This run uses the IHP SG13G2 PDK with a modified .lib file. The gates' delay, capacitance and power values were changed, so the results differ from those of the original IHP SG13G2. The other PDK files (.lef, .gds, wire RC) are unchanged.

==> config.mk <==
export PLATFORM = ihp-sg13g2
export DESIGN_NAME = dmem_arbiter
export DESIGN_NICKNAME = d
export VERILOG_FILES = /design/src/rtl/dmem_arbiter.sv
export SDC_FILE = /design/constraint.sdc
export NUM_CORES = 1
export LEC_CHECK = 0
export ABC_CLOCK_PERIOD_IN_PS = 2800
export BUFFER_PORTS_ARGS = -buffer_cell sg13g2_buf_4
export CORE_ASPECT_RATIO = 1.75
export CORE_MARGIN = 22
export CORE_UTILIZATION = 40
export DETAILED_ROUTE_END_ITERATION = 10
export GPL_ROUTABILITY_DRIVEN = 0
export LIB_FILES = /design/modified/sg13g2_stdcell_typ_1p20V_25C.lib
export PLACE_DENSITY = 0.77
export SLEW_MARGIN = 20
export SYNTH_ARGS = -nofsm -noshare
export SYNTH_HDL_FRONTEND = slang
export SYNTH_SLANG_ARGS = --single-unit
==> constraint.sdc <==
create_clock -name clk -period 2.8 [get_ports clk]
set_clock_uncertainty 0.2 [all_clocks]
set_input_delay 0.28 -clock clk [delete_from_list [all_inputs] [get_ports clk]]
set_output_delay 0.28 -clock clk [all_outputs]
set_load 0.005 [all_outputs]
==> src/rtl/dmem_arbiter.sv <==
// Data-memory arbiter: the pipeline normally owns the single memory port, while a
// debug/loader port is granted when the pipeline is idle or after a bounded wait.
module dmem_arbiter #(
    parameter int ADDR_W   = 32,
    parameter int DATA_W   = 32,
    parameter int MAX_WAIT = 4,
    parameter int CNT_W    = 16
) (
    input  logic              clk,
    input  logic              rst,
    input  logic              p_req,
    input  logic              p_we,
    input  logic [ADDR_W-1:0] p_addr,
    input  logic [DATA_W-1:0] p_wdata,
    output logic [DATA_W-1:0] p_rdata,
    output logic              p_stall,
    input  logic              d_req,
    input  logic              d_we,
    input  logic [ADDR_W-1:0] d_addr,
    input  logic [DATA_W-1:0] d_wdata,
    output logic [DATA_W-1:0] d_rdata,
    output logic              d_ack,
    output logic              mem_MR,
    output logic              mem_MW,
    output logic [ADDR_W-1:0] mem_addr,
    output logic [DATA_W-1:0] mem_wd,
    input  logic [DATA_W-1:0] mem_rd,
    output logic [CNT_W-1:0]  stall_cnt
);

    localparam int WAIT_W = (MAX_WAIT < 1) ? 1 : $clog2(MAX_WAIT + 1);
    localparam logic [WAIT_W-1:0] WAIT_MAX = WAIT_W'(MAX_WAIT);

    typedef enum logic {
        ST_IDLE = 1'b0,
        ST_ACK  = 1'b1
    } state_e;

    state_e              state_q, state_d;
    logic [WAIT_W-1:0]   wait_cnt_q, wait_cnt_d;
    logic                d_ack_q, d_ack_d;
    logic [DATA_W-1:0]   d_rdata_q, d_rdata_d;
    logic [CNT_W-1:0]    stall_cnt_q, stall_cnt_d;
    logic                d_ok;
    logic                grant_d;
    logic                grant_p;

    // Debug handshake: d_req is a level request held by the requester until d_ack;
    // d_ack pulses for one cycle, the cycle after the grant, with d_rdata valid alongside.
    always_comb begin
        state_d     = ST_IDLE;
        wait_cnt_d  = wait_cnt_q;
        d_ack_d     = 1'b0;
        d_rdata_d   = d_rdata_q;
        stall_cnt_d = stall_cnt_q;
        d_ok        = 1'b0;
        grant_d     = 1'b0;
        grant_p     = 1'b0;
        mem_MR      = 1'b0;
        mem_MW      = 1'b0;
        mem_addr    = '0;
        mem_wd      = '0;
        p_stall     = 1'b0;

        if (!rst) begin
            d_ok    = d_req && (state_q == ST_IDLE);
            grant_d = d_ok && (!p_req || (wait_cnt_q == WAIT_MAX));
            grant_p = !grant_d && p_req;
        end

        if (grant_d) begin
            mem_MR   = !d_we;
            mem_MW   = d_we;
            mem_addr = d_addr;
            mem_wd   = d_wdata;
            p_stall  = p_req;
            state_d  = ST_ACK;
            d_ack_d  = 1'b1;
            if (!d_we) begin
                d_rdata_d = mem_rd;
            end
        end else if (grant_p) begin
            mem_MR   = !p_we;
            mem_MW   = p_we;
            mem_addr = p_addr;
            mem_wd   = p_wdata;
        end

        // In ACK d_ok is low, so the count can only hold or clear there.
        if (grant_d || !d_req) begin
            wait_cnt_d = '0;
        end else if (d_ok && grant_p && (wait_cnt_q != WAIT_MAX)) begin
            wait_cnt_d = wait_cnt_q + WAIT_W'(1);
        end

        if (p_stall && (stall_cnt_q != {CNT_W{1'b1}})) begin
            stall_cnt_d = stall_cnt_q + CNT_W'(1);
        end
    end

    always_ff @(posedge clk) begin
        if (rst) begin
            state_q     <= ST_IDLE;
            wait_cnt_q  <= '0;
            d_ack_q     <= 1'b0;
            d_rdata_q   <= '0;
            stall_cnt_q <= '0;
        end else begin
            state_q     <= state_d;
            wait_cnt_q  <= wait_cnt_d;
            d_ack_q     <= d_ack_d;
            d_rdata_q   <= d_rdata_d;
            stall_cnt_q <= stall_cnt_d;
        end
    end

    // A reset arriving in the ACK cycle drops the pending acknowledge.
    assign d_ack     = d_ack_q & ~rst;
    assign d_rdata   = d_rdata_q;
    assign stall_cnt = stall_cnt_q;
    assign p_rdata   = mem_rd;

endmodule

==> ihp-sg13g2_excerpts/config.mk <==
# Some lines of ihp-sg13g2/config.mk
# The design's config.mk overrides what is set with ?=.
export DONT_USE_CELLS += \
sg13g2_lgcp_1 \
sg13g2_sighold \
sg13g2_slgcp_1 \
sg13g2_dfrbp_2
export IO_PLACER_V ?= Metal2
export IO_PLACER_H ?= Metal3
export MIN_ROUTING_LAYER    ?= Metal2
export MAX_ROUTING_LAYER    ?= Metal5
==> ihp-sg13g2_excerpts/tech.lef <==
# Some lines of ihp-sg13g2/lef/sg13g2_tech.lef
LAYER Metal2
  TYPE ROUTING ;
  DIRECTION VERTICAL ;
  PITCH 0.48 ;
  WIDTH 0.20 ;
END Metal2
LAYER Metal3
  TYPE ROUTING ;
  DIRECTION HORIZONTAL ;
  PITCH 0.42 ;
  WIDTH 0.20 ;
END Metal3
LAYER Metal4
  TYPE ROUTING ;
  DIRECTION VERTICAL ;
  PITCH 0.48 ;
  WIDTH 0.20 ;
END Metal4
LAYER Metal5
  TYPE ROUTING ;
  DIRECTION HORIZONTAL ;
  PITCH 0.42 ;
  WIDTH 0.20 ;
END Metal5
# Some lines of ihp-sg13g2/lef/sg13g2_stdcell.lef
SITE CoreSite
  CLASS CORE ;
  SIZE 0.48 BY 3.78 ;
END CoreSite
==> ihp-sg13g2_excerpts/setRC.tcl <==
# Some lines of ihp-sg13g2/setRC.tcl
# kohm/um and pF/um, for estimates until the routed wires are extracted.
set_layer_rc -layer Metal2 -resistance 2.53519E-03 -capacitance 1.69121E-04
set_layer_rc -layer Metal3 -resistance 1.54329E-03 -capacitance 1.82832E-04
set_layer_rc -layer Metal4 -resistance 6.31424E-04 -capacitance 1.66454E-04
set_layer_rc -layer Metal5 -resistance 6.84051E-04 -capacitance 8.57431E-05
set_wire_rc -signal -resistance 2.07259E-03 -capacitance 1.73072E-04
set_wire_rc -clock -resistance 2.48603E-03 -capacitance 1.44812E-04
==> ihp-sg13g2_excerpts/modified/cells.lib <==
/* Modified .lib (not the original IHP SG13G2 values) */
/* Excerpt of the modified library that the flow read. It holds, for a selection of cell families,
   the type with the most instances after synthesis of run 1. It also covers part of the worst setup
   path after layout of run 1. Delay tables are given for some arcs of that path, cut to the rows
   and columns near its slews and loads. The other tables are samples, cut to their first index
   points. Everything else is left out. */
/* /design/modified/sg13g2_stdcell_typ_1p20V_25C.lib (modified) */
library (sg13g2_stdcell_typ_1p20V_25C) {
  delay_model : table_lookup;
  capacitive_load_unit (1,pf);
  leakage_power_unit : "1pW";
  time_unit : "1ns";
  voltage_unit : "1V";
  nom_voltage : 1.2;
  power_lut_template (POWER_7x7ds1) {
    variable_1 : input_transition_time;
    variable_2 : total_output_net_capacitance;
  }
  lu_table_template (TIMING_DELAY_7x7ds1) {
    variable_1 : input_net_transition;
    variable_2 : total_output_net_capacitance;
  }
  power_lut_template (passive_POWER_7x1ds1) {
    variable_1 : input_transition_time;
  }
  cell (sg13g2_a21o_1) {
    area : 12.7008;
    cell_leakage_power : 284.933;
    pin (X) {
      direction : "output";
      function : "((A1*A2)+B1)";
      timing () {
        related_pin : "A1";
        timing_sense : positive_unate;
        timing_type : combinational;
        cell_rise (TIMING_DELAY_7x7ds1) {
          index_1 ("0.0186, 0.0966, 0.174");
          index_2 ("0.001, 0.0234");
          values ( \
            "0.0767303, 0.143887", \
            "0.110811, 0.178086", \
            "0.134964, 0.203306" \
          );
        }
      }
    }
    pin (A1) {
      direction : "input";
      capacitance : 0.00277193;
      rise_capacitance : 0.00276418;
      fall_capacitance : 0.00277969;
    }
    pin (A2) {
      direction : "input";
      capacitance : 0.00286349;
      rise_capacitance : 0.00290842;
      fall_capacitance : 0.00281855;
    }
    pin (B1) {
      direction : "input";
      capacitance : 0.00268426;
      rise_capacitance : 0.00274988;
      fall_capacitance : 0.00261866;
    }
  }
  cell (sg13g2_and4_1) {
    area : 14.5152;
    cell_leakage_power : 224.825;
    pin (X) {
      direction : "output";
      function : "(A*B*C*D)";
      timing () {
        related_pin : "A";
        timing_sense : positive_unate;
        timing_type : combinational;
        cell_rise (TIMING_DELAY_7x7ds1) {
          index_1 ("0.0186, 0.0966, 0.174");
          index_2 ("0.001, 0.0234, 0.039");
          values ( \
            "0.157021, 0.271377, 0.334261", \
            "0.198527, 0.31383, 0.376602", \
            "0.232426, 0.348995, 0.412185" \
          );
        }
      }
    }
    pin (A) {
      direction : "input";
      capacitance : 0.00220389;
      rise_capacitance : 0.00219145;
      fall_capacitance : 0.00221632;
    }
    pin (B) {
      direction : "input";
      capacitance : 0.00232108;
      rise_capacitance : 0.00235314;
      fall_capacitance : 0.00228902;
    }
    pin (C) {
      direction : "input";
      capacitance : 0.00231681;
      rise_capacitance : 0.00235752;
      fall_capacitance : 0.00227609;
    }
    pin (D) {
      direction : "input";
      capacitance : 0.00232421;
      rise_capacitance : 0.0023737;
      fall_capacitance : 0.00227471;
    }
  }
  cell (sg13g2_buf_1) {
    area : 7.2576;
    cell_leakage_power : 141.206;
    pin (X) {
      direction : "output";
      function : "A";
      timing () {
        related_pin : "A";
        timing_sense : positive_unate;
        timing_type : combinational;
        cell_fall (TIMING_DELAY_7x7ds1) {
          index_1 ("0.0186, 0.0966, 0.174");
          index_2 ("0.001, 0.0234, 0.039");
          values ( \
            "0.0669268, 0.137022, 0.181323", \
            "0.108561, 0.180513, 0.224898", \
            "0.133885, 0.207599, 0.252123" \
          );
        }
      }
    }
    pin (A) {
      direction : "input";
      capacitance : 0.00185598;
      rise_capacitance : 0.00188004;
      fall_capacitance : 0.00183192;
    }
  }
  cell (sg13g2_dfrbpq_1) {
    area : 48.9888;
    cell_leakage_power : 439.044;
    pin (Q) {
      direction : "output";
      function : "IQ";
      timing () {
        related_pin : "CLK";
        timing_sense : non_unate;
        timing_type : rising_edge;
        cell_fall (TIMING_DELAY_7x7ds1) {
          index_1 ("0.0186, 0.0966");
          index_2 ("0.001, 0.0234");
          values ( \
            "0.165085, 0.223756", \
            "0.205327, 0.264133" \
          );
        }
      }
    }
    pin (CLK) {
      direction : "input";
      capacitance : 0.00285277;
      rise_capacitance : 0.00305843;
      fall_capacitance : 0.00261283;
      internal_power () {
        rise_power (passive_POWER_7x1ds1) {
          index_1 ("0.0186, 0.0966, 0.174");
          values ( \
            "0.013698, 0.013219, 0.0132518" \
          );
        }
      }
    }
    pin (D) {
      direction : "input";
      capacitance : 0.00146221;
      rise_capacitance : 0.00145182;
      fall_capacitance : 0.00147261;
    }
    pin (RESET_B) {
      direction : "input";
      capacitance : 0.00523926;
      rise_capacitance : 0.00524949;
      fall_capacitance : 0.00523073;
    }
    ff (IQ,IQN) {
      clear : "RESET_B'";
      clocked_on : "CLK";
      next_state : "D";
    }
  }
  cell (sg13g2_inv_1) {
    area : 5.4432;
    cell_leakage_power : 71.8236;
    pin (Y) {
      direction : "output";
      function : "!(A)";
      timing () {
        related_pin : "A";
        timing_sense : negative_unate;
        timing_type : combinational;
        cell_rise (TIMING_DELAY_7x7ds1) {
          index_1 ("0.0186, 0.0966, 0.174");
          index_2 ("0.001, 0.0234, 0.039");
          values ( \
            "0.0246776, 0.101876, 0.153764", \
            "0.0478001, 0.152855, 0.20681", \
            "0.0593512, 0.193236, 0.253484" \
          );
        }
      }
    }
    pin (A) {
      direction : "input";
      capacitance : 0.00246601;
      rise_capacitance : 0.00251051;
      fall_capacitance : 0.00242151;
    }
  }
  cell (sg13g2_nand2_1) {
    area : 7.2576;
    cell_leakage_power : 148.679;
    pin (Y) {
      direction : "output";
      function : "!(A*B)";
      internal_power () {
        related_pin : "B";
        rise_power (POWER_7x7ds1) {
          index_1 ("0.0186, 0.0966");
          index_2 ("0.001, 0.0234, 0.039");
          values ( \
            "0.0035294, 0.00379634, 0.00375169", \
            "0.00325338, 0.00355004, 0.00355944" \
          );
        }
      }
    }
    pin (A) {
      direction : "input";
      capacitance : 0.00253962;
      rise_capacitance : 0.00257632;
      fall_capacitance : 0.00250291;
    }
    pin (B) {
      direction : "input";
      capacitance : 0.00262075;
      rise_capacitance : 0.00272451;
      fall_capacitance : 0.00251698;
    }
  }
  cell (sg13g2_nand2b_1) {
    area : 9.072;
    pin (Y) {
      direction : "output";
      function : "!(!A_N*B)";
      timing () {
        related_pin : "A_N";
        timing_sense : positive_unate;
        timing_type : combinational;
        cell_fall (TIMING_DELAY_7x7ds1) {
          index_1 ("0.0186, 0.0966");
          index_2 ("0.001, 0.0234, 0.039");
          values ( \
            "0.0726743, 0.184076, 0.258407", \
            "0.110035, 0.222125, 0.296635" \
          );
        }
      }
    }
    pin (A_N) {
      direction : "input";
      capacitance : 0.00197312;
      rise_capacitance : 0.00199945;
      fall_capacitance : 0.00194679;
    }
    pin (B) {
      direction : "input";
      capacitance : 0.00266233;
      rise_capacitance : 0.00276646;
      fall_capacitance : 0.0025582;
    }
  }
  cell (sg13g2_nand3_1) {
    area : 9.072;
    pin (Y) {
      direction : "output";
      function : "!(A*B*C)";
      timing () {
        related_pin : "A";
        timing_sense : negative_unate;
        timing_type : combinational;
        cell_fall (TIMING_DELAY_7x7ds1) {
          index_1 ("0.0966, 0.174, 0.3294");
          index_2 ("0.001, 0.0234");
          values ( \
            "0.0805279, 0.251814", \
            "0.0993345, 0.292702", \
            "0.125449, 0.361" \
          );
        }
      }
    }
    pin (A) {
      direction : "input";
      capacitance : 0.0025342;
      rise_capacitance : 0.00256585;
      fall_capacitance : 0.00250254;
    }
    pin (B) {
      direction : "input";
      capacitance : 0.00264835;
      rise_capacitance : 0.00274112;
      fall_capacitance : 0.00255558;
    }
    pin (C) {
      direction : "input";
      capacitance : 0.00262167;
      rise_capacitance : 0.00272822;
      fall_capacitance : 0.00251512;
    }
  }
  cell (sg13g2_nor2_1) {
    area : 7.2576;
    cell_leakage_power : 71.3142;
    pin (Y) {
      direction : "output";
      function : "!(A+B)";
      timing () {
        related_pin : "A";
        timing_sense : negative_unate;
        timing_type : combinational;
        cell_rise (TIMING_DELAY_7x7ds1) {
          index_1 ("0.0186, 0.0966, 0.174");
          index_2 ("0.001, 0.0234, 0.039");
          values ( \
            "0.0398505, 0.164271, 0.249561", \
            "0.0623301, 0.193838, 0.279415", \
            "0.0745446, 0.219636, 0.306305" \
          );
        }
      }
    }
    pin (A) {
      direction : "input";
      capacitance : 0.00246295;
      rise_capacitance : 0.00243987;
      fall_capacitance : 0.00248604;
    }
    pin (B) {
      direction : "input";
      capacitance : 0.00236444;
      rise_capacitance : 0.00242414;
      fall_capacitance : 0.00230473;
    }
  }
  cell (sg13g2_o21ai_1) {
    area : 9.072;
    cell_leakage_power : 131.706;
    pin (Y) {
      direction : "output";
      function : "!((A1+A2)*B1)";
      timing () {
        related_pin : "A2";
        timing_sense : negative_unate;
        timing_type : combinational;
        cell_rise (TIMING_DELAY_7x7ds1) {
          index_1 ("0.0186, 0.0966");
          index_2 ("0.001, 0.0234");
          values ( \
            "0.0888954, 0.328873", \
            "0.133604, 0.383028" \
          );
        }
      }
      internal_power () {
        related_pin : "B1";
        rise_power (POWER_7x7ds1) {
          index_1 ("0.0186, 0.0966");
          index_2 ("0.001, 0.0234");
          values ( \
            "0.00214041, 0.00278949", \
            "0.00194658, 0.00249118" \
          );
        }
      }
    }
    pin (A1) {
      direction : "input";
      capacitance : 0.0032704;
      rise_capacitance : 0.00336025;
      fall_capacitance : 0.00318055;
    }
    pin (A2) {
      direction : "input";
      capacitance : 0.00324038;
      rise_capacitance : 0.00342171;
      fall_capacitance : 0.00305905;
    }
    pin (B1) {
      direction : "input";
      capacitance : 0.00311334;
      rise_capacitance : 0.00320063;
      fall_capacitance : 0.00302605;
    }
  }
  cell (sg13g2_or4_1) {
    area : 14.5152;
    cell_leakage_power : 172.512;
    pin (X) {
      direction : "output";
      function : "(A+B+C+D)";
      timing () {
        related_pin : "A";
        timing_sense : positive_unate;
        timing_type : combinational;
        cell_rise (TIMING_DELAY_7x7ds1) {
          index_1 ("0.0186, 0.0966, 0.174");
          index_2 ("0.001, 0.0234");
          values ( \
            "0.116186, 0.235969", \
            "0.190284, 0.309803", \
            "0.241486, 0.36313" \
          );
        }
      }
    }
    pin (A) {
      direction : "input";
      capacitance : 0.002769;
      rise_capacitance : 0.00278309;
      fall_capacitance : 0.00275491;
    }
    pin (B) {
      direction : "input";
      capacitance : 0.00267195;
      rise_capacitance : 0.00270951;
      fall_capacitance : 0.0026344;
    }
    pin (C) {
      direction : "input";
      capacitance : 0.0026369;
      rise_capacitance : 0.00269145;
      fall_capacitance : 0.00258236;
    }
    pin (D) {
      direction : "input";
      capacitance : 0.00254905;
      rise_capacitance : 0.00266063;
      fall_capacitance : 0.00243747;
    }
  }
  cell (sg13g2_tiehi) {
    area : 7.2576;
    cell_leakage_power : 72.5826;
    pin (L_HI) {
      direction : "output";
      function : "1";
    }
  }
  cell (sg13g2_xnor2_1) {
    area : 14.5152;
    cell_leakage_power : 296.046;
    pin (Y) {
      direction : "output";
      function : "!(A^B)";
      timing () {
        related_pin : "A";
        timing_sense : non_unate;
        timing_type : combinational;
        cell_rise (TIMING_DELAY_7x7ds1) {
          index_1 ("0.0186, 0.0966, 0.174");
          index_2 ("0.001, 0.0234, 0.039");
          values ( \
            "0.056028, 0.192007, 0.284637", \
            "0.0843959, 0.22514, 0.318145", \
            "0.102019, 0.253758, 0.347566" \
          );
        }
      }
    }
    pin (A) {
      direction : "input";
      capacitance : 0.00489096;
      rise_capacitance : 0.00491983;
      fall_capacitance : 0.00486208;
    }
    pin (B) {
      direction : "input";
      capacitance : 0.00442683;
      rise_capacitance : 0.00444536;
      fall_capacitance : 0.0044083;
    }
  }
}
The following results are with the modified .lib, not the original.
## Word-level counts from Yosys, hierarchy flattened

Index checks and enable logic that the tools add are counted.
Widths: inputs -> output; s select.

| word-level totals | value |
|---|---|
| bits of input ports | 166 |
| word-level logic and storage cells | 41 |
| flip-flop bits (word level) | 52 |
| output and inout port bits | 148 |

| cells by class | value |
|---|---|
| mux-type cells | 13 |
| reduce and logical (&&, ||, !) cells | 15 |
| bitwise operators | 4 |
| add/sub/neg operators | 2 |
| eq/ne operators | 3 |

Operator list:

| cell | number |
|---|---|
| $mux 32 | 4 |
| $add 16x1->16 const B | 1 |
| $ne 16x16->1 const B | 1 |
| $mux 1 | 9 |
| $logic_and 1x1->1 | 6 |
| $logic_not 1->1 | 5 |
| $add 3x1->3 const B | 1 |
| $eq 3x3->1 const B | 1 |
| $ne 3x3->1 const B | 1 |
| $not 1->1 | 3 |
| $logic_or 1x1->1 | 2 |
| $reduce_and 2->1 | 1 |
| $reduce_or 2->1 | 1 |
| $and 1x1->1 | 1 |

## Depth between registers and ports, before layout

Gate-level depths: netlist of run 1.

| depth | value |
|---|---|
| word-level depth | 8 |
| gate-level depth with buffers | 8 |
| mapped depth without buffers | 6 |

## Least setup slack after synthesis of run 1

OpenSTA, ideal clock, no wires.

| timing path | value |
|---|---|
| path type | input -> output |
| start point | input rst |
| end point | output mem_addr[0] |
| cell stages on the path | 8 |
| buffers on the path | 5 |
| setup slack | 1132 ps |
| required time | 2320 ps |
| arrival | 1188 ps |
| path through | buf_8 inv_1 buf_1 nand3_1 buf_1 buf_4 buf_2 o21ai_1 |

| between the ends | value |
|---|---|
| word-level cells in the longest chain between the ends | 3 |
| elaborated cells between the ends (all ways) | 4 |
| those cells by class | 4 x mux |

Ends and longest elaborated chain:

| item | RTL line | text |
|---|---|---|
| start, declared | 10 | `input logic rst,` |
| $mux 1 | 65 | `if (!rst) begin` |
| $mux 32 | 82 | `end else if (grant_p) begin` |
| $mux 32 * | 71 | `if (grant_d) begin` |
| end, declared | 25 | `output logic [ADDR_W-1:0] mem_addr,` |

Mark *: on every way between the ends. The rest lies on a longest branch, timed or not.

## Final worst setup path of run 1

| timing path | value |
|---|---|
| start point | register wait_cnt_q[0] |
| end point | output mem_wd[20] |

| between the ends | value |
|---|---|
| word-level cells in the longest chain between the ends | 8 |
| elaborated cells between the ends (all ways) | 9 |
| those cells by class | 1 x eq/ne; 4 x mux; 4 x reduce/logical |

Ends and longest elaborated chain:

| item | RTL line | text |
|---|---|---|
| start, declared | 40 | `logic [WAIT_W-1:0] wait_cnt_q, wait_cnt_d;` |
| start signal, assigned | 110 | `wait_cnt_q <= wait_cnt_d;` |
| $eq 3x3->1 * | 67 | `grant_d = d_ok && (!p_req \|\| (wait_cnt_q == WAIT_MAX));` |
| $logic_or 1x1->1 * | 67 |  |
| $logic_and 1x1->1 * | 67 |  |
| $logic_not 1->1 | 68 | `grant_p = !grant_d && p_req;` |
| $logic_and 1x1->1 | 68 |  |
| $mux 1 | 65 |  |
| $mux 32 | 82 |  |
| $mux 32 * | 71 |  |
| end, declared | 26 | `output logic [DATA_W-1:0] mem_wd,` |

Marked as above.

## Use of the excerpt's cells after synthesis of run 1

Instances and area:

| library cell | number | total area (µm²) |
|---|---|---|
| nand2_1 | 137 | 994.3 |
| o21ai_1 | 100 | 907.2 |
| inv_1 | 74 | 402.8 |
| dfrbpq_1 | 52 | 2547.4 |
| buf_1 | 49 | 355.6 |
| nor2_1 | 17 | 123.4 |
| xnor2_1 | 12 | 174.2 |
| nand3_1 | 6 | 54.4 |
| and4_1 | 2 | 29.0 |
| a21o_1 | 2 | 25.4 |
| nand2b_1 | 2 | 18.1 |
| or4_1 | 1 | 14.5 |
| tiehi | 1 | 7.3 |
| types not in the excerpt (15) | 48 | 602.4 |
| all cells | 503 | 6256.1 |

## Slew, load and delay along the final worst setup path of run 1

With extracted wires. A load is pins plus wire; the timer also models wire resistance, so a delay can differ from the table's value at that load.

| launch | value |
|---|---|
| path type | register -> output |
| launch clock arrival | 0.2167 ns |

Arcs:

| library cell | pins | edges | input wire delay (ns) | input slew (ns) | fanout | load (pF) | arc delay (ns) | output arrival (ns) |
|---|---|---|---|---|---|---|---|---|
| dfrbpq_1 | CLK to Q | rise to fall | 0.0000 | 0.0380 | 5 | 0.0182 | 0.2201 | 0.4368 |
| nand2b_1 | A_N to Y | fall to fall | 0.0000 | 0.0682 | 2 | 0.0106 | 0.1443 | 0.5811 |
| o21ai_1 | A2 to Y | fall to rise | 0.0001 | 0.0865 | 4 | 0.0159 | 0.2925 | 0.8737 |
| nand3_1 | A to Y | rise to fall | 0.0002 | 0.2862 | 1 | 0.0042 | 0.1496 | 1.0235 |
| buf_2 | A to X | fall to fall | 0.0000 | 0.1157 | 3 | 0.0175 | 0.1598 | 1.1833 |
| buf_1 | A to X | fall to fall | 0.0003 | 0.0522 | 7 | 0.0273 | 0.1667 | 1.3503 |
| buf_1 | A to X | fall to fall | 0.0003 | 0.1150 | 5 | 0.0211 | 0.1795 | 1.5302 |
| buf_1 | A to X | fall to fall | 0.0000 | 0.0948 | 5 | 0.0214 | 0.1730 | 1.7032 |
| o21ai_1 | A2 to Y | fall to rise | 0.0004 | 0.0956 | 1 | 0.0065 | 0.1944 | 1.8979 |
| buf_4 | A to X | rise to rise | 0.0001 | 0.1608 | 1 | 0.0120 | 0.1858 | 2.0839 |

| at the end point | value |
|---|---|
| arrival | 2.0841 ns |
| required time | 2.3200 ns |
| setup slack | 0.2359 ns |

The following results are with the modified .lib, not the original.
==> results.yml, run 1 <==
floorplan:
  tap_cells: 0
  die_area_mm2: 0.0290
  die_w_um: 139
  dieHeight_um: 209
  core_mm2: 0.0153
  core.rowCount: 43
  io_pins: 314
  start_util_pct: 40.9
clock_tree:
  cts_buffer_depth: 2
  path_clk_slew_ps: 40
  cts_max_level: 3
  clockRootBuffer: "buf_8"
  cts_tree: "done"
  cts_buffers: 9
  cts.repair.resized: 0
  clk_latency_ps: 220
  clock-sinks: 52
worst_setup_path:
  cp_max_fo: 7
  r2r_cells: 7
  end_kind: "output port"
  ff2ff_setup_slack_ps: 690
  worstSetupStartpointType: "flop"
  r2r-start: "wait_cnt_q[0]"
  worstPathArrival_ps: 2080
  critPathKind: "flop to output port"
  r2r_end: "d_rdata[16]"
  critical_path_required_ps: 2320
flow_run:
  cap_violations: 0
final_layout:
  final_nets: 1028
  final_util_pct: 73.2
  drive_above_1_share_pct: 38.1
  antenna_cells: 0
  areaGrowthSynthToFinish_pct: 78.9
routing:
  dr.first_iter.drc_count: 250
  drt.antenna.violating_nets: 0
  wire_per_inst_um: 27.9
  via_per_inst: 4.81
  drc: 0
  drt-pass1-iter-count: 4
  vias: 4159
  postRouteWirelength_um: 24100
timing:
  max_clock_freq_mhz: 390
  period_needed_ps: 2560
  period_share_pct: 91.6
  tightest_slew_ps: 476
  finalSetupViolCount: 0
  tns_ps: 0
  maxSlewViolCount: 0
  hold_violations: 0
  drv_fanout: 0
  rsz0062_at_grt: "false"
  slew_headroom_pct: 81.0
outcome:
  status: "finished clean"
logic_synthesis:
  yosysSeqAreaShare_pct: 40.7
  syn_inst: 503
  ys.flop_type: "dfrbpq_1"
  synth_warnings: 1
  yosys.cell_types.count: 28
  synthesis.area_mm2: 0.00626
  synth_top_area_share_pct: 40.7
  synth_area_leaders: "dfrbpq_1, nand2_1, o21ai_1"
  avgSynthCellArea_um2: 12.4
  ys_ff_latch: 52
  yosysTopAreaCell: "dfrbpq_1"
worst_hold_path:
  whs_path_depth: 2
  min_path_type: "primary input to flop"
  hold_path_end: "stall_cnt[12]"
  hp-start: "rst"
global_route:
  grtUsageTotal_pct: 11.4
  grt_max_degree: 9
  grt_pass1_wl_um: 34900
  grt_antenna_before_repair: 0
  gr-total-overflow: 0
  grt_pass1_vias: 4346
pwr:
  leakagePower_uw: 0.438
  power_density_mw_per_mm2: 191
  peakVddDrop_v: 0.00236
placed_design:
  dp_hpwl_um: 21900
  port_buffers: 313
worst max-delay path, stage by stage (launching register included):
cell	delay (ps)
dfrbpq_1	220
nand2b_1	140
o21ai_1	290
nand3_1	150
buf_2	160
buf_1	170
buf_1	180
buf_1	170
o21ai_1	190
buf_4	190
cell usage in the layout (no fill, tap or decap), types with 7 or more instances in the layout:
cell	instances
buf_4	317
nand2_1	137
o21ai_1	100
inv_1	74
dfrbpq_1	52
tiehi	52
buf_1	45
nor2_1	17
xnor2_1	12
nor4_1	9
buf_8	9
nand4_1	7
report_power, final:
part,internal [uW],switching (uW)
Combinational,249,125
Sequential,1270,5.50
Clock,316,175
cell usage after synthesis, types with 3 or more instances:
master and instances:
nand2_1 137, o21ai_1 100, inv_1 74, dfrbpq_1 52, buf_1 49, nor2_1 17, xnor2_1 12, nor4_1 9
buf_8 7, nand4_1 7, nand3_1 6, nor3_1 6, buf_2 5, xor2_1 3
per-stage QoR:
step	hold slack [ps]	setup WS [ps]	power, uW	instance area, um2	instances
finish	22.0	236	2140	11200	864
global route	7.19	59.9	2210	11200	864
CTS	13.4	226	2150	11200	863
detailed placement	130	501	1660	10900	850
global placement	133	621	1650	10900	850
floorplan	117	1130	1390	6630	554
final cells by class:
type / count / area [um2]
Inverter: 75 / 410
Fill cell: 773 / 4100
Multi-Input combinational cell: 313 / 2710
Clock buffer: 13 / 270
Tie cell: 52 / 377
Sequential cell: 52 / 2550
Timing Repair Buffer: 359 / 4880
routing by layer:
| metal | GRT usage, % | wire (um) | up-vias |
|---|---|---|---|
| Metal5 | 0 | 0 | - |
| Metal3 | 17.9 | 11200 | 97 |
| Metal1 | - | - | 2261 |
| Metal4 | 0.510 | 745 | 0 |
| Metal2 | 28.5 | 12200 | 1801 |
worst max-delay path by stage:
stage | endpoint | start
2_1_floorplan | mem_addr[0] | rst
3_3_place_gp | mem_wd[28] | rst
3_5_place_dp | mem_wd[28] | wait_cnt_q[0]
4_1_cts | mem_wd[28] | wait_cnt_q[0]
5_1_grt | mem_wd[20] | wait_cnt_q[0]
6_report | mem_wd[20] | wait_cnt_q[0]
state kept, by name, indices dropped and copies added (netlist names):
signal,flops
stall_cnt,16
wait_cnt_q,3
d_rdata,32
d_ack_q,1
cells by family (layout without fill, tap and decap cells):
group                     after synthesis  in the layout  share of synthesized area (%)
AOI/OAI and AO/OA                     103            103                           15.1
buffers and inverters                 137            447                           15.8
and+or+nand+nor                       195            195                           24.8
DFF                                    52             52                           40.7
xor gates and xnor gates               15             15                           3.48
other                                   1             52                          0.116
repair_timing:
action	4_1_cts	5_1_grt
setup buffers	0	1
hold buffers	0	0
setup endpoints to repair	0	1
(Power assumes the default switching activity.)
==> inputs of run 2 (changes only) <==
--- a/config.mk
+++ b/config.mk
@@ -5,9 +5,9 @@
 export SDC_FILE = /design/constraint.sdc
 export NUM_CORES = 1
 export LEC_CHECK = 0
-export ABC_CLOCK_PERIOD_IN_PS = 2800
+export ABC_CLOCK_PERIOD_IN_PS = 2700
 export BUFFER_PORTS_ARGS = -buffer_cell sg13g2_buf_4
-export CORE_ASPECT_RATIO = 1.75
+export CORE_ASPECT_RATIO = 0.9
 export CORE_MARGIN = 22
 export CORE_UTILIZATION = 40
 export DETAILED_ROUTE_END_ITERATION = 10
==> constraint.sdc (replaced) <==
create_clock -name clk -period 2.7 [get_ports clk]
set_clock_uncertainty 0.2 [all_clocks]
set_input_delay 0.27 -clock clk [delete_from_list [all_inputs] [get_ports clk]]
set_output_delay 0.27 -clock clk [all_outputs]
set_load 0.005 [all_outputs]
The following results are with the modified .lib, not the original.
==> results.yml, run 2 (same netlist as run 1, synthesis figures left out) <==
routing:
  via_per_inst: 4.84
  dr.first_iter.drc_count: 266
  drt.antenna.violating_nets: 0
  vias: 4330
  postRouteWirelength_um: 23900
  drt-pass1-iter-count: 4
  drc: 0
  wire_per_inst_um: 26.7
timing:
  period_needed_ps: 2520
  drv_fanout: 0
  slew_headroom_pct: 84.7
  maxSlewViolCount: 0
  worst_hold_slack_ps: -1.84
  period_share_pct: 93.5
  finalSetupViolCount: 0
  tightest_slew_ps: 383
  tns_ps: 0
  hold_violations: 1
  max_clock_freq_mhz: 396
worst_setup_path:
  worstSetupStartpointType: "primary input"
  r2r-start: "wait_cnt_q[0]"
  slowest_delay_ps: 460
  r2r_end: "d_rdata[16]"
  worst_setup_path_startpoint: "d_req"
  r2r_cells: 8
  cp_slowest_cell: "dlygate4sd3_1"
  worstPathArrival_ps: 2050
  cp_max_fo: 8
  end_kind: "output port"
  critPathKind: "primary input to output port"
  critical_path_required_ps: 2230
  crit_chain: "dlygate4sd3_1 -> buf_4 -> nor2b_2 -> nand3_1 -> buf_1 -> buf_2 -> buf_1 -> o21ai_1 -> buf_4"
  ff2ff_setup_slack_ps: 490
clock_tree:
  clk_latency_ps: 300
  cts_buffers: 9
  clock-sinks: 52
  clockRootBuffer: "buf_4"
  cts_buffer_depth: 2
  path_clk_slew_ps: 70
  cts_tree: "done"
  cts_max_level: 3
pwr:
  power_density_mw_per_mm2: 180
  peakVddDrop_v: 0.00694
  leakagePower_uw: 0.430
worst_hold_path:
  whs_path_depth: 3
  min_path_type: "primary input to flop"
  hp-start: "mem_rd[7]"
  hold_path_end: "d_rdata[7]"
final_layout:
  largest_register_ffs: 32
  areaGrowthSynthToFinish_pct: 85.4
  drive_above_1_share_pct: 37.8
  final_nets: 1059
  layout_commonest_cell: "buf_4"
  design_area_mm2: 0.0116
  antenna_cells: 0
  final_cell_mix: "buf_4, nand2_1, o21ai_1"
global_route:
  busiest_layer: "Metal2"
  gr-total-overflow: 0
  grt_antenna_before_repair: 0
  grt_util_metal3_pct: 17.0
  grt_pass1_wl_um: 34400
  grtUsageTotal_pct: 11.1
  grt.metal2_usage_pct: 28.8
  grt_pass1_vias: 4489
  grt_use_metal4_pct: 0.226
  grt_max_degree: 9
floorplan:
  core.rowCount: 31
  dieHeight_um: 163
  core_mm2: 0.0154
  die_area_mm2: 0.0286
  io_pins: 314
  die_w_um: 176
  tap_cells: 0
  start_util_pct: 40.6
placed_design:
  placed_area_mm2: 0.0109
  dp_hpwl_um: 20700
  port_buffers: 313
outcome:
  violations: "negative hold slack"
  status: "finished, violations left"
flow_run:
  cap_violations: 0
-- run 2: per-layer routing --
metal	up-vias	routed length, um
Metal2	1885	12700
Metal4	2	863
Metal1	2320	-
Metal3	123	10300
Metal5	-	44
-- run 2: layout make-up --
class / count / area, um2
Multi-Input combinational cell: 313 / 2710
Inverter: 75 / 410
Sequential cell: 52 / 2550
Tie cell: 52 / 377
Timing Repair Buffer: 390 / 5360
Fill cell: 732 / 3810
Clock buffer: 13 / 189
-- run 2: timing repair --
action | CTS | global route
endpoints found under the setup margin | 2 | 26
resized for setup | 0 | 8
endpoints found under the hold margin | 28 | 2
pin swaps | 1 | 3
hold buffers | 25 | 2
setup buffers | 2 | 4
-- run 2: worst max-delay path by stage --
stage | endpoint | cells past startpoint | slack, ps
detailed placement | mem_addr[12] | 7 | 310
floorplan | mem_addr[0] | 7 | 1040
global route | mem_addr[5] | 9 | -20
finish | mem_addr[4] | 9 | 180
global placement | mem_addr[5] | 9 | 490
CTS | mem_wd[14] | 9 | 130
-- run 2: critical path, delay by kind of cell --
kind            cells  cell delay (ps)
simple gates        2              300
compound gates      1              190
buf+inv             6             1280
-- run 2: per-stage QoR --
stage / util, % / std cells / total power (uW) / hold slack, ps / setup slack [ps]
4_1_cts: 74.8 / 889 / 2090 / 1.01 / 126
3_3_place_gp: 70.8 / 849 / 1710 / 130 / 487
5_1_grt: 75.3 / 895 / 2150 / 2.12 / -19.1
2_1_floorplan: - / 554 / 1440 / 117 / 1040
3_5_place_dp: 70.8 / 849 / 1720 / 137 / 307
6_report: 75.3 / 895 / 2090 / -1.84 / 176
-- run 2: where the power goes --
part / total [uW] / switching (uW) / internal (uW)
logic: 415 / 131 / 283
registers: 1310 / 5.68 / 1310
clock network: 365 / 172 / 193
==> inputs of run 3 (changes only) <==
--- a/config.mk
+++ b/config.mk
@@ -13,7 +13,7 @@
 export DETAILED_ROUTE_END_ITERATION = 10
 export GPL_ROUTABILITY_DRIVEN = 0
 export LIB_FILES = /design/modified/sg13g2_stdcell_typ_1p20V_25C.lib
-export PLACE_DENSITY = 0.77
+export PLACE_DENSITY_LB_ADDON = 0.08
 export SLEW_MARGIN = 20
 export SYNTH_ARGS = -nofsm -noshare
 export SYNTH_HDL_FRONTEND = slang
The following results are with the modified .lib, not the original.
==> results.yml, run 3 (same netlist as run 1, synthesis figures left out) <==
floorplan:
  core_mm2: 0.0154
  die_w_um: 176
  tap_cells: 0
  start_util_pct: 40.6
  die_area_mm2: 0.0286
  dieHeight_um: 163
  io_pins: 314
  core.rowCount: 31
routing:
  wl_metal4_um: 947
  drt-pass1-iter-count: 4
  postRouteWirelength_um: 24000
  wl_metal3_um: 11800
  drt-metal2-wl_um: 11300
  vias: 4364
  wire_per_inst_um: 26.7
  drc: 0
  drt.antenna.violating_nets: 0
  via_per_inst: 4.85
  dr.first_iter.drc_count: 234
timing:
  tightest_slew_ps: 350
  slew_headroom_pct: 86.1
  max_clock_freq_mhz: 382
  maxSlewViolCount: 0
  layout_setup_ws_ps: 83.2
  finalSetupViolCount: 0
  period_share_pct: 96.9
  hold_violations: 0
  drv_fanout: 0
  period_needed_ps: 2620
  worst_hold_slack_ps: 20.3
worst_hold_path:
  hp-start: "mem_rd[22]"
  min_path_type: "primary input to flop"
worst_setup_path:
  ff2ff_setup_slack_ps: 490
  r2r-start: "wait_cnt_q[0]"
  worstSetupStartpointType: "primary input"
  crit_path_end: "mem_addr[22]"
  r2r_end: "d_rdata[20]"
  crit_chain: "dlygate4sd3_1 -> buf_4 -> nor2b_1 -> nand3_1 -> buf_2 -> buf_1 -> buf_1 -> o21ai_1 -> buf_4"
  worstPathArrival_ps: 2150
  cp_slowest_cell: "dlygate4sd3_1"
  slowest_delay_ps: 450
  cp_top_family: "buffers and inverters"
  critical_path_required_ps: 2230
  cp_max_fo: 8
  worst_setup_path_startpoint: "d_req"
  end_kind: "output port"
  r2r_cells: 8
  crit_cells: 9
  path_buf_inv: 6
  critPathKind: "primary input to output port"
final_layout:
  final_util_pct: 75.7
  drive_above_1_share_pct: 36.9
  areaGrowthSynthToFinish_pct: 86.4
  layout_commonest_cell: "buf_4"
  final_nets: 1063
  largest_register_ffs: 32
  fillers: 663
  final_cell_mix: "buf_4, nand2_1, o21ai_1"
  antenna_cells: 0
  design_area_mm2: 0.0117
clock_tree:
  cts_tree: "done"
  clk_latency_ps: 290
  clockRootBuffer: "buf_4"
  cts_buffer_depth: 2
  cts_buffers: 9
  path_clk_slew_ps: 60
  cts_max_level: 3
  clock-sinks: 52
global_route:
  gr-total-overflow: 0
  grtUsageTotal_pct: 11.3
  grt_pass1_wl_um: 34900
  grt_pass1_vias: 4591
  grt_antenna_before_repair: 0
  grt_max_degree: 9
flow_run:
  cap_violations: 0
placed_design:
  placed_area_mm2: 0.0109
  post-place-ws_ps: 437
  port_buffers: 313
  dp_hpwl_um: 20900
pwr:
  peakVddDrop_v: 0.00655
  p_total_uw: 2090
  leakagePower_uw: 0.443
  power_density_mw_per_mm2: 179
outcome:
  status: "finished clean"
-- run 3: cell count changes in the layout (fill, tap and decap cells not counted), sizes merged --
cell | before | now
dlygate4sd3 | 27 | 32
buf | 376 | 375
-- run 3: final cells by class --
type	instances	area (um2)	area share, %
Tie cell	52	377	3.24
Timing Repair Buffer	394	5430	46.5
Clock buffer	13	189	1.62
Inverter	75	410	3.52
Multi-Input combinational cell	313	2710	23.2
Sequential cell	52	2550	21.8
-- run 3: power breakdown --
part	switching (uW)	internal [uW]
Sequential	5.69	1310
Clock	163	193
Combinational	132	286
-- run 3: routing by layer --
| metal | track usage, % | share of wire [%] |
|---|---|---|
| Metal2 | 25.8 | 47 |
| Metal3 | 19.6 | 49 |
| Metal4 | 0.645 | 3.9 |
| Metal5 | 0 | 0.029 |
-- run 3: worst min path at each step --
stage | end | slack [ps] | cells after the start
5_1_grt | d_rdata[20] | 10 | 3
2_1_floorplan | wait_cnt_q[2] | 120 | 2
4_1_cts | d_rdata[20] | 10 | 3
6_report | d_rdata[22] | 20 | 3
3_3_place_gp | wait_cnt_q[2] | 130 | 2
3_5_place_dp | d_rdata[23] | 140 | 2
-- run 3: worst register-to-register path: stages (launching register included) --
cell and delay (ps):
dfrbpq_1 230, nand2b_1 140, o21ai_1 280, buf_1 160, and4_1 360, buf_1 250
buf_1 230, nand2_1 100, o21ai_1 90
-- run 3: metrics by stage --
| stage | TNS [ps] | cells |
|---|---|---|
| detailed placement | 0 | 849 |
| global route | -5.12 | 899 |
| floorplan | 0 | 554 |
| global placement | 0 | 849 |
| finish | 0 | 899 |
| CTS | 0 | 894 |
-- run 3: what timing repair did --
action / in CTS / in global routing
gates resized for setup: 0 / 3
hold buffers: 32 / 0
setup endpoints to repair: 0 / 34
endpoints found under the hold margin: 35 / 0
setup buffers: 0 / 5
